$ cat config.mk
export PLATFORM = ihp-sg13g2
export DESIGN_NAME = stb_req_queue
export DESIGN_NICKNAME = d
export VERILOG_FILES = /design/src/rtl/stb_req_queue.sv
export SDC_FILE = /design/constraint.sdc
export NUM_CORES = 1
export LEC_CHECK = 0
export BUFFER_PORTS_ARGS = -buffer_cell sg13g2_buf_2
export CAP_MARGIN = 20
export CORE_MARGIN = 20
export CORE_UTILIZATION = 40
export DETAILED_ROUTE_END_ITERATION = 8
export PLACE_DENSITY = 0.65
export RECOVER_POWER = 100
export SKIP_LAST_GASP = 1
export SLEW_MARGIN = 20
export SYNTH_ARGS = -nofsm -noshare
export SYNTH_HDL_FRONTEND = slang
export SYNTH_SLANG_ARGS = --single-unit
$ cat constraint.sdc
create_clock -name stb_i_clk -period 1.2 [get_ports stb_i_clk]
set_input_delay 0.12 -clock stb_i_clk [delete_from_list [all_inputs] [get_ports stb_i_clk]]
set_output_delay 0.12 -clock stb_i_clk [all_outputs]
set_load 0.02 [all_outputs]
$ cat src/rtl/stb_req_queue.sv
// stb_req_queue: counts incoming event requests and issues them one at a time
// as single-cycle strobes toward a strobe CDC stage. After each strobe there
// are at least GUARD_CYCLES idle cycles, so the far side can settle.
//
// Optional feature (macro STB_REQ_ACK_EN): GUARD also waits for a completion
// pulse on ack_i before the next strobe may be issued.
//
// Ports:
//   stb_i_clk   source-domain clock, rising edge
//   lock_rst    asynchronous active-high reset
//   req_i       one request per cycle held high
//   ack_i       synchronised completion pulse (only used with STB_REQ_ACK_EN)
//   stb_o       registered one-cycle strobe, high while in ISSUE
//   pending_o   requests accepted but not yet issued (saturating)
//   overflow_o  sticky flag, set when a request is dropped at full
//   busy_o      high whenever the FSM is not IDLE
module stb_req_queue #(
    parameter int unsigned CNT_WIDTH    = 4,
    parameter int unsigned GUARD_CYCLES = 8
) (
    input  logic                 stb_i_clk,
    input  logic                 lock_rst,
    input  logic                 req_i,
    input  logic                 ack_i,
    output logic                 stb_o,
    output logic [CNT_WIDTH-1:0] pending_o,
    output logic                 overflow_o,
    output logic                 busy_o
);

    localparam int unsigned GW = 8;
    localparam logic [CNT_WIDTH-1:0] CNT_FULL   = {CNT_WIDTH{1'b1}};
    localparam logic [GW-1:0]        GUARD_LOAD = GW'(GUARD_CYCLES - 1);

    typedef enum logic [1:0] {
        IDLE  = 2'd0,
        ISSUE = 2'd1,
        GUARD = 2'd2
    } state_t;

    state_t               state_q,    state_d;
    logic [CNT_WIDTH-1:0] pending_q,  pending_d;
    logic                 overflow_q, overflow_d;
    logic [GW-1:0]        guard_q,    guard_d;
    logic                 stb_q,      stb_d;
    logic                 busy_q,     busy_d;

    logic issue_dec_c;
    logic full_c;
    logic accept_c;
    logic guard_exit_c;

`ifdef STB_REQ_ACK_EN
    logic ack_flag_q, ack_flag_d;
`else
    logic unused_ack;
    assign unused_ack = ack_i;
`endif

    // Next-state, counter and output computation
    always_comb begin
        state_d      = state_q;
        pending_d    = pending_q;
        overflow_d   = overflow_q;
        guard_d      = guard_q;
        issue_dec_c  = (state_q == ISSUE);
        full_c       = (pending_q == CNT_FULL);
        // At full a request still fits if the ISSUE decrement frees a slot
        accept_c     = req_i && (!full_c || issue_dec_c);
`ifdef STB_REQ_ACK_EN
        ack_flag_d   = ack_flag_q;
        // An ack arriving on the final GUARD cycle releases it immediately
        guard_exit_c = ack_flag_q || ack_i;
`else
        guard_exit_c = 1'b1;
`endif

        if (accept_c && !issue_dec_c) begin
            pending_d = pending_q + CNT_WIDTH'(1);
        end else if (!accept_c && issue_dec_c) begin
            pending_d = pending_q - CNT_WIDTH'(1);
        end

        if (req_i && !accept_c) begin
            overflow_d = 1'b1;
        end

        case (state_q)
            IDLE: begin
                if (pending_q != '0) begin
                    state_d = ISSUE;
                end
            end
            ISSUE: begin
                state_d = GUARD;
                guard_d = GUARD_LOAD;
            end
            GUARD: begin
                if (guard_q == '0) begin
                    if (guard_exit_c) begin
                        state_d = IDLE;
                    end
                end else begin
                    guard_d = guard_q - GW'(1);
                end
            end
            default: begin
                state_d = IDLE;
                guard_d = '0;
            end
        endcase

`ifdef STB_REQ_ACK_EN
        if (ack_i && (state_q == ISSUE || state_q == GUARD)) begin
            ack_flag_d = 1'b1;
        end
        if (state_d == IDLE) begin
            ack_flag_d = 1'b0;
        end
`endif

        stb_d  = (state_d == ISSUE);
        busy_d = (state_d != IDLE);
    end

    // State and output registers
    always_ff @(posedge stb_i_clk or posedge lock_rst) begin
        if (lock_rst) begin
            state_q    <= IDLE;
            pending_q  <= '0;
            overflow_q <= 1'b0;
            guard_q    <= '0;
            stb_q      <= 1'b0;
            busy_q     <= 1'b0;
        end else begin
            state_q    <= state_d;
            pending_q  <= pending_d;
            overflow_q <= overflow_d;
            guard_q    <= guard_d;
            stb_q      <= stb_d;
            busy_q     <= busy_d;
        end
    end

`ifdef STB_REQ_ACK_EN
    // Completion flag, cleared whenever the FSM returns to IDLE
    always_ff @(posedge stb_i_clk or posedge lock_rst) begin
        if (lock_rst) begin
            ack_flag_q <= 1'b0;
        end else begin
            ack_flag_q <= ack_flag_d;
        end
    end
`endif

    assign stb_o      = stb_q;
    assign pending_o  = pending_q;
    assign overflow_o = overflow_q;
    assign busy_o     = busy_q;

endmodule

Yosys cells after proc, flatten, opt, wreduce, memory -nomap -nowiden

Index checks and enable logic that the tools add are counted.

Equality and inequality tests: 5
Reduce and logical (&&, ||, !) cells: 14
Bitwise logic cells: 1
Add/sub/neg operators: 3
Multiplexer cells: 7

Operator list:

| cell                                                                | number |
|---|---|
| 8-bit case mux with 3 select lines                                  | 1 |
| 8-bit logical NOT                                                   | 1 |
| 4-bit 2-to-1 mux                                                    | 2 |
| 8-bit 2-to-1 mux                                                    | 1 |
| 8-bit by 1-bit subtractor with 8-bit output (second input constant) | 1 |
| 2-bit case mux with 3 select lines                                  | 1 |
| 4-bit by 1-bit adder with 4-bit output (second input constant)      | 1 |
| 2-bit by 1-bit == test with 1-bit output (second input constant)    | 2 |
| 4-bit == test (second input constant)                               | 1 |
| 1-bit logical AND                                                   | 4 |
| 2-bit 2-to-1 mux                                                    | 2 |
| 2-bit nonzero test                                                  | 2 |
| 4-bit nonzero test                                                  | 1 |
| 4-bit by 1-bit subtractor with 4-bit output (second input constant) | 1 |
| 1-bit logical NOT                                                   | 3 |
| 2-bit == test (second input constant)                               | 1 |
| 2-bit logical NOT                                                   | 1 |
| 2-bit != test (second input constant)                               | 1 |
| 2-bit AND reduction                                                 | 1 |
| 1-bit logical OR                                                    | 1 |
| 1-bit NOT                                                           | 1 |

Bits in registers: 17
Output and inout port bits: 7
Word-level logic and storage cells: 36
Input bits: 4

Longest topological paths before layout

Gate-level depths: netlist of the first run.

Word-level depth: 8
Depth in mapped cells: 6
Gate-level depth less buffers: 4

Worst setup path before layout of the first run

OpenSTA, ideal clock, no wires.

Kind: register -> register
Start point: reg state_q[1]
End point: reg guard_q[6]
Period minus slack after synthesis: 896 ps
Path slack: 304 ps
Path buffers: 1
Setup time: 126 ps
Data required time: 1074 ps
Arrival: 770 ps
Stages on the path, launching flop included: 6
Path through: dfrbpq_1 -> buf_8 -> nor2b_2 -> nand3_1 -> or4_1 -> a21oi_1

Word-level cells in the longest chain between the ends: 3
Elaborated cells between the ends (all ways): 7
Those cells by class: 3 x eq/ne; 1 x mux; 1 x bitwise; 2 x reduce/logical

Ends and longest elaborated chain:

| element                                              | RTL line | RTL |
|---|---|---|
| from (decl)                                          | 41       | `state_t state_q, state_d;` |
| from (signal assigned)                               | 136      | `state_q <= state_d;` |
| 2-bit == test or 2-bit logical NOT (tied branches)   | 88       | `case (state_q)` |
| 2-bit != test (no line) or 1-bit NOT (tied branches) | --       |  |
| 2-bit AND reduction (no line)                        | --       |  |
| to (signal assigned)                                 | 139      | `guard_q <= guard_d;` |
| to (decl)                                            | 44       | `logic [GW-1:0] guard_q, guard_d;` |

Parallel ways exist; a longest one is shown, timed or not.
A chain may end at the register's enable or synchronous reset.

Worst setup path after layout of the first run

Same ends and word-level chain as after synthesis.

==> results of run 1 <==
==> flip-flops by register name, indices dropped and copies added (netlist names) <==
signal	count
busy_o	1
guard_q	8
overflow_o	1
pending_o	4
state_q	1
stb_o	1
==> cell families (layout without fill, tap and decap cells) <==
| kind of cell | count (synthesis) | after routing |
|---|---|---|
| and+or+nand+nor | 45 | 45 |
| AOI/OAI and AO/OA | 21 | 21 |
| DFF | 16 | 16 |
| buffers and inverters | 13 | 32 |
| xor gates and xnor gates | 2 | 2 |
==> stage by stage <==
step	std cells	utilization, %	setup slack [ns]	total power, µW	hold slack [ns]
2_1_floorplan	97	-	0.304	1650	0.200
3_3_place_gp	111	47.3	0.179	1810	0.274
3_5_place_dp	111	47.3	0.157	1830	0.282
4_1_cts	116	48.6	0.144	2010	0.149
5_1_grt	116	48.1	0.0556	2120	0.157
6_report	116	48.1	0.159	1980	0.154
==> power by group through the flow <==
| stage | registers [µW] | clock network, µW | logic, µW |
|---|---|---|---|
| after floorplan | 1150 | 0 | 502 |
| after global placement | 1120 | 0 | 690 |
| after detailed placement | 1120 | 0 | 705 |
| after CTS | 1110 | 193 | 711 |
| after global routing | 1130 | 213 | 781 |
| final | 1110 | 187 | 685 |
==> metal layers <==
layer   vias to the layer above  part of all wire (%)
Metal4                        0                   1.3
Metal5                        -                     0
Metal2                      322                    52
Metal1                      388                     -
Metal3                        6                    47
==> worst register-to-register path: cells and delay by family (launching register included) <==
| family | cells | stage delay [ns] |
|---|---|---|
| AOI/OAI and AO/OA | 1 | 0.06 |
| DFF | 1 | 0.23 |
| and+or+nand+nor | 3 | 0.63 |
==> how the worst max path moves through the flow <==
stage,to,slack (ns),startpoint
final,guard_q[6],0.16,state_q[1]
after global routing,guard_q[6],0.06,state_q[1]
after CTS,busy_o,0.14,guard_q[0]
after detailed placement,busy_o,0.16,guard_q[0]
after global placement,busy_o,0.18,guard_q[0]
after floorplan,guard_q[6],0.30,state_q[1]
==> cell type report <==
cell class                 count  area, µm²  share of cell area (%)
timing repair buffer          19        143                    8.49
sequential                    16        784                    46.4
inverter                       8       43.5                    2.58
multi-input combinational     68        673                    39.8
clock buffer                   5       45.4                    2.69
==> cell usage in the layout (no fill, tap or decap), types with 2 or more instances in the layout <==
cell type,netlist,layout
inv_1,8,8
nand4_1,4,4
dfrbpq_1,16,16
or4_1,2,2
nor2b_1,3,4
a21o_1,2,2
nor4_1,3,3
nand3_1,6,6
xor2_1,2,2
nor2_1,5,5
a21oi_1,6,6
and2_1,2,2
nand2_1,8,8
buf_2,2,8
buf_1,2,16
nand2b_1,3,3
o21ai_1,12,12
==> out/metrics.cfg, run 1 <==
[timing]
fin_crit_ns=1.04
rsz0062_at_grt=no
hold_viol=0
clock_skew_ns=0.00260
worstMarginPinSlew_ns=0.255
drv_slew=0
period_share_pct=86.7
drv_fanout=0
setup_tns_ns=0
slew_headroom_pct=89.8
setup_viol=0
fmax_ghz=0.961

[logic_synthesis]
synth_common_cells=16 x dfrbpq_1, 12 x o21ai_1, 8 x inv_1, 8 x nand2_1
netlist_instances=97
ys_seq_elements=16
synth.area.top_cells=dfrbpq_1 50%, o21ai_1 7.0%, nand2_1 3.7%, a21oi_1 3.5%, nand3_1 3.5%
synth_top_area_share_pct=50.2
synth_xor_area_share_pct=1.86
avgSynthCellArea_um2=16.1
yosysTopAreaCell=dfrbpq_1
ys.flop_type=dfrbpq_1
ys_seq_area_share_pct=50.2
synth-simple-area-share_pct=28.5
syn_nets=101
synth_comb_area_leader=simple AND/OR/NAND/NOR gates
muxShareOfSynthArea_pct=0
yosysMostFrequentCell=dfrbpq_1
syn_area_um2=1560
synth_compound_area_share_pct=13.0
yosysWarnings=1
yosys.cell_types.count=28

[clock_network]
clock_path_buffers=2
cts_tree=done
clk_pin_slew_ns=0.05
cts_setup_buffers=0
cts_root_buffer=buf_2
clk_latency_ns=0.18
h-tree-depth=2
numClockSinks=16
post_cts_resized=0
hold_buffers=0
cts_buffers=5

[outcome]
outcome=completed

[die]
initial_core_util_pct=44.4
row_count=15
ioPinCount=11
dieArea_um2=10500
taps=0
core_area_um2=3510
fp.dieH_um=102
dieWidth_um=102

[drt]
vias=716
drtIter0Drc=51
routedWlPerCell_um=19.9
routed-wl-metal3_um=1080
routed_wl_um=2300
wirelength_metal2_um=1190
dr.pass1.iters=4
dr_wl_metal4_um=31
drc=0
ant_nets=0
via_per_inst=6.17

[critical_path]
path_cells=nor2b_1 -> nand3_1 -> or4_1 -> a21oi_1
cp_data_arrival_time_ns=1.09
cp_top_family=simple AND/OR/NAND/NOR gates
crit_slowest_cell=dfrbpq_1
reg2reg_depth=4
cp.depth=4
required_ns=1.25
cp-end-kind=register
r2r_slack_ns=0.16
critical_path_class=reg2reg
crit_fanout=6
r2r_end=guard_q[6]
reg2reg_from=state_q[1]
path_buf_inv=0
cp-start-kind=register
crit_path_max_incr_delay_ns=0.23

[min_path]
hp-start=req_i
worst_hold_path.num_cells=2
hold-path-endpoint=pending_o[2]
hold_class=in2reg

[layout]
area_growth_pct=8.26
final_cell_area_um2=1690
diodes=0
fillers=214
num-nets-final=122
drive_gt1_share_pct=9.48

[global_routing]
antenna_found_initial=0
metal2_usage_pct=8.69
grt_use_metal4_pct=0
grt-busiest-layer=Metal2
grt_max_degree=9
grt-ovfl-total=0
grt.total_usage_pct=3.51
grtUsagemetal3_pct=5.71
grt_pass1_wl_um=4050
grt_pass1_vias=743

[power]
p_int_uw=1350
swShare_pct=31.6
pwr-share-seq_pct=55.9
p_comb_share_pct=34.6
power_density_nw_per_um2=1170
power_switching_uw=624
irDropWorstVdd_v=0.00566
cellLeakagePower_uw=0.118
p_clk_share_pct=9.5

[placement]
portBuffers=9
place_area_um2=1660
place_congestion=0.483
dp_hpwl_um=1820

[run]
drv_cap=0

(Power assumes the default switching activity.)
==> inputs of run 2 (changes only) <==
CORE_AREA = 20 20 83 86   (was not set)
CORE_MARGIN = not set   (was 20)
CORE_UTILIZATION = not set   (was 40)
DIE_AREA = 0 0 103 106   (was not set)
PLACE_DENSITY = 0.64   (was 0.65)
==> run 2 against run 1 <==
  * Critical path depth is the same
  * Core utilization shrank 3.6 points
  * Cell area shrank 0.54%
  * Count of clock-buffer cells in the layout is the same
  * Worst hold slack lost 0.0089 ns
  * Die area grew 4.0%
  * Global-route usage grew 0.067 points
  * Sequential cell count is the same
  * Register-to-register slack is essentially flat
  * Power is essentially flat
==> out/metrics.cfg, run 2 (synthesis results as in run 1) <==
[outcome]
outcome=completed

[critical_path]
cp-end-kind=register
reg2reg_from=guard_q[0]
crit_fanout=4
required_ns=1.25
critical_path_class=reg2reg
cp_data_arrival_time_ns=1.10
reg2reg_depth=4
r2r_end=busy_o
r2r_slack_ns=0.16
cp-start-kind=register

[clock_network]
cts_tree=done
clock_path_buffers=2
post_cts_resized=0
h-tree-depth=2
cts_root_buffer=buf_2
hold_buffers=0
clk_latency_ns=0.19
cts_setup_buffers=0
cts_buffers=5
numClockSinks=16
clk_pin_slew_ns=0.06

[timing]
drv_slew=0
period_share_pct=87.0
fin_crit_ns=1.04
worstMarginPinSlew_ns=0.237
setup_tns_ns=0
hold_viol=0
drv_fanout=0
clock_skew_ns=0.00936
fmax_ghz=0.958
setup_slack_ns=0.156
rsz0062_at_grt=no
setup_viol=0
slew_headroom_pct=90.6

[layout]
final_cells=115
drive_gt1_share_pct=8.70
num-nets-final=121
regMostFlops=guard_q
largest_register_ffs=8
final_util_pct=44.5
final_cell_mix=16 x dfrbpq_1, 16 x buf_1, 12 x o21ai_1
area_growth_pct=7.67
diodes=0

[drt]
routed-wl-metal3_um=1070
drc=0
dr.pass1.iters=4
routed_wl_um=2450
via_per_inst=6.15
vias=707
drtIter0Drc=58
wirelength_metal2_um=1360
routedWlPerCell_um=21.3
dr_wl_metal4_um=21
ant_nets=0

[global_routing]
grt.total_usage_pct=3.57
grt_pass1_wl_um=4250
grtUsagemetal3_pct=5.27
grt-ovfl-total=0
grt_pass1_vias=732
antenna_found_initial=0
grt_use_metal4_pct=0
grt-busiest-layer=Metal2
metal2_usage_pct=9.70
grt_max_degree=9

[power]
irDropWorstVdd_v=0.0214
cellLeakagePower_uw=0.137
power_density_nw_per_um2=1180

[placement]
portBuffers=9
place_congestion=0.483
place_ws_ns=0.179
dp_hpwl_um=1780
placedCellCount=110

[die]
initial_core_util_pct=41.3
dieArea_um2=10900
row_count=16
taps=0
ioPinCount=11
fp.dieH_um=106
core_area_um2=3770
dieWidth_um=103

[min_path]
hold-path-endpoint=pending_o[2]
hold_class=in2reg
worst_hold_path.num_cells=2
hp-start=req_i

[run]
drv_cap=0

-- run 2: per-stage QoR --
step           power, µW  hold WS, ns  instance area (µm²)
2_1_floorplan       1650        0.200                 1560
3_3_place_gp        1790        0.276                 1650
3_5_place_dp        1820        0.275                 1650
4_1_cts             2010        0.141                 1700
5_1_grt             2120        0.155                 1680
6_report            1980        0.145                 1680
-- run 2: how the worst max path moves through the flow --
stage	startpoint	to	slack, ns	cells past startpoint
6_report	guard_q[0]	busy_o	0.16	4
5_1_grt	state_q[1]	pending_o[3]	0.05	5
4_1_cts	guard_q[0]	busy_o	0.17	4
3_5_place_dp	state_q[1]	pending_o[3]	0.18	5
3_3_place_gp	guard_q[0]	busy_o	0.20	4
2_1_floorplan	state_q[1]	guard_q[6]	0.30	5
-- run 2: critical path, cell delays in order, from the launching register on --
cell	delay [ns]
dfrbpq_1	0.21
nor4_1	0.25
nand3_1	0.25
nand3b_1	0.12
nand3_1	0.09
-- run 2: layout make-up --
type                    count  area [µm²]
clock buffers               5        45.4
repair buffers             18         134
fillers                   226        2090
inverters                   8        43.5
multi-input cells          68         673
flip-flops and latches     16         784
-- run 2: layer usage --
layer / share of wire, % / up-vias
Metal1: - / 386
Metal2: 55 / 314
Metal3: 44 / 7
Metal4: 0.86 / 0
Metal5: 0 / -
-- run 2: power by group --
part / total [µW] / internal (µW) / switching, µW
clock network: 198 / 82.4 / 116
logic: 665 / 270 / 395
registers: 1110 / 992 / 122
total: 1980 / 1340 / 633
==> inputs of run 3 (changes only) <==
BUFFER_PORTS_ARGS = -buffer_cell sg13g2_buf_1   (was -buffer_cell sg13g2_buf_2)
==> run 3 against run 2 <==
  * First-iteration DRC count fell by 50%
  * Power rose by 0.23%
  * Count of clock-buffer cells in the layout did not move
  * Core utilization did not move
  * Routed wire length rose by 1.0%
  * Highest routed layer is now Metal3
  * Clock skew fell by 0.0033 ns
  * Critical endpoint is now guard_q[6]
==> out/metrics.cfg, run 3 (synthesis results as in run 1) <==
[critical_path]
crit_fanout=6
reg2reg_from=state_q[1]
cp-end-kind=register
reg2reg_depth=4
required_ns=1.26
critical_path_class=reg2reg
r2r_end=guard_q[6]
cp-start-kind=register
r2r_slack_ns=0.17
cp_data_arrival_time_ns=1.09
crit_path_end=guard_q[6]
cp-startpoint=state_q[1]

[die]
fp.dieH_um=106
core_area_um2=3770
taps=0
initial_core_util_pct=41.3
ioPinCount=11
row_count=16
dieArea_um2=10900
dieWidth_um=103

[placement]
portBuffers=9
dp_hpwl_um=1890
place_congestion=0.481
place_area_um2=1650
place_ws_ns=0.164

[global_routing]
antenna_found_initial=0
grt.total_usage_pct=3.77
grt-ovfl-total=0
grt_max_degree=9
grt_pass1_vias=756
grt_pass1_wl_um=4490

[clock_network]
clk_pin_slew_ns=0.05
post_cts_resized=0
cts_root_buffer=buf_2
numClockSinks=16
h-tree-depth=2
cts_setup_buffers=0
clock_path_buffers=2
clk_latency_ns=0.19
cts_buffers=5
hold_buffers=0
cts_tree=done

[timing]
fin_crit_ns=1.03
setup_viol=0
worstMarginPinSlew_ns=0.251
setup_tns_ns=0
rsz0062_at_grt=no
setup_slack_ns=0.169
hold_viol=0
slew_headroom_pct=90.0
clock_skew_ns=0.00601
drv_slew=0
fmax_ghz=0.970
period_share_pct=85.9
drv_fanout=0

[drt]
routedWlPerCell_um=21.2
ant_nets=0
routed_wl_um=2480
vias=716
drc=0
via_per_inst=6.12
dr.pass1.iters=4
drtIter0Drc=29

[power]
swShare_pct=31.8
power_density_nw_per_um2=1180
cellLeakagePower_uw=0.134
irDropWorstVdd_v=0.00655
p_int_uw=1350
p_comb_share_pct=33.9
p_clk_share_pct=10.0
p_total_uw=1980
pwr-share-seq_pct=56.1
power_switching_uw=630

[layout]
final_cell_mix=20 x buf_1, 16 x dfrbpq_1, 12 x o21ai_1
area_growth_pct=7.67
layout.cells.most_common=buf_1
final_cell_area_um2=1680
diodes=0
num-nets-final=123
drive_gt1_share_pct=5.98
regMostFlops=guard_q
largest_register_ffs=8

[run]
drv_cap=0

[min_path]
hold_class=in2async

[outcome]
outcome=completed

==> run 3: cell types whose count changed in the layout (fill, tap and decap cells not counted), sizes merged <==
cell	before	now
buf	23	25
==> run 3: how the worst min path moves through the flow <==
stage	start	endpoint	slack, ns	depth (start not counted)
6_report	lock_rst	overflow_o	0.17	2
3_3_place_gp	overflow_o	overflow_o	0.27	2
3_5_place_dp	overflow_o	overflow_o	0.28	2
2_1_floorplan	req_i	pending_o[2]	0.20	1
5_1_grt	lock_rst	overflow_o	0.15	2
4_1_cts	lock_rst	overflow_o	0.17	2
==> run 3: critical path, stage by stage, from the launching register on <==
cell and delay (ns):
dfrbpq_1 0.21, nor2b_1 0.17, nand3_1 0.24, or4_1 0.22, a21oi_1 0.07
==> run 3: per-stage QoR <==
| step | cells | hold slack (ns) | utilization, % |
|---|---|---|---|
| 2_1_floorplan | 97 | 0.200 | - |
| 3_3_place_gp | 112 | 0.275 | 43.7 |
| 3_5_place_dp | 112 | 0.285 | 43.7 |
| 4_1_cts | 117 | 0.172 | 44.9 |
| 5_1_grt | 117 | 0.155 | 44.5 |
| 6_report | 117 | 0.174 | 44.5 |
==> run 3: layout make-up <==
type                       instances  area, µm²
fill                             246       2090
timing repair buffer              20        145
sequential                        16        784
multi-input combinational         68        662
inverter                           8       43.5
clock buffer                       5       45.4
==> run 3: power by group through the flow <==
stage | combinational [µW] | clock [µW] | sequential [µW]
after floorplan | 502 | 0 | 1150
after global placement | 662 | 0 | 1130
after detailed placement | 687 | 0 | 1130
after CTS | 690 | 206 | 1120
after global routing | 759 | 234 | 1140
final | 672 | 198 | 1110
==> run 3: layer usage <==
layer	global-route usage (%)	share of wire [%]	wire [µm]
Metal2	10.5	55	1370
Metal3	5.37	45	1110
Metal4	0	0	0
Metal5	0	0	0
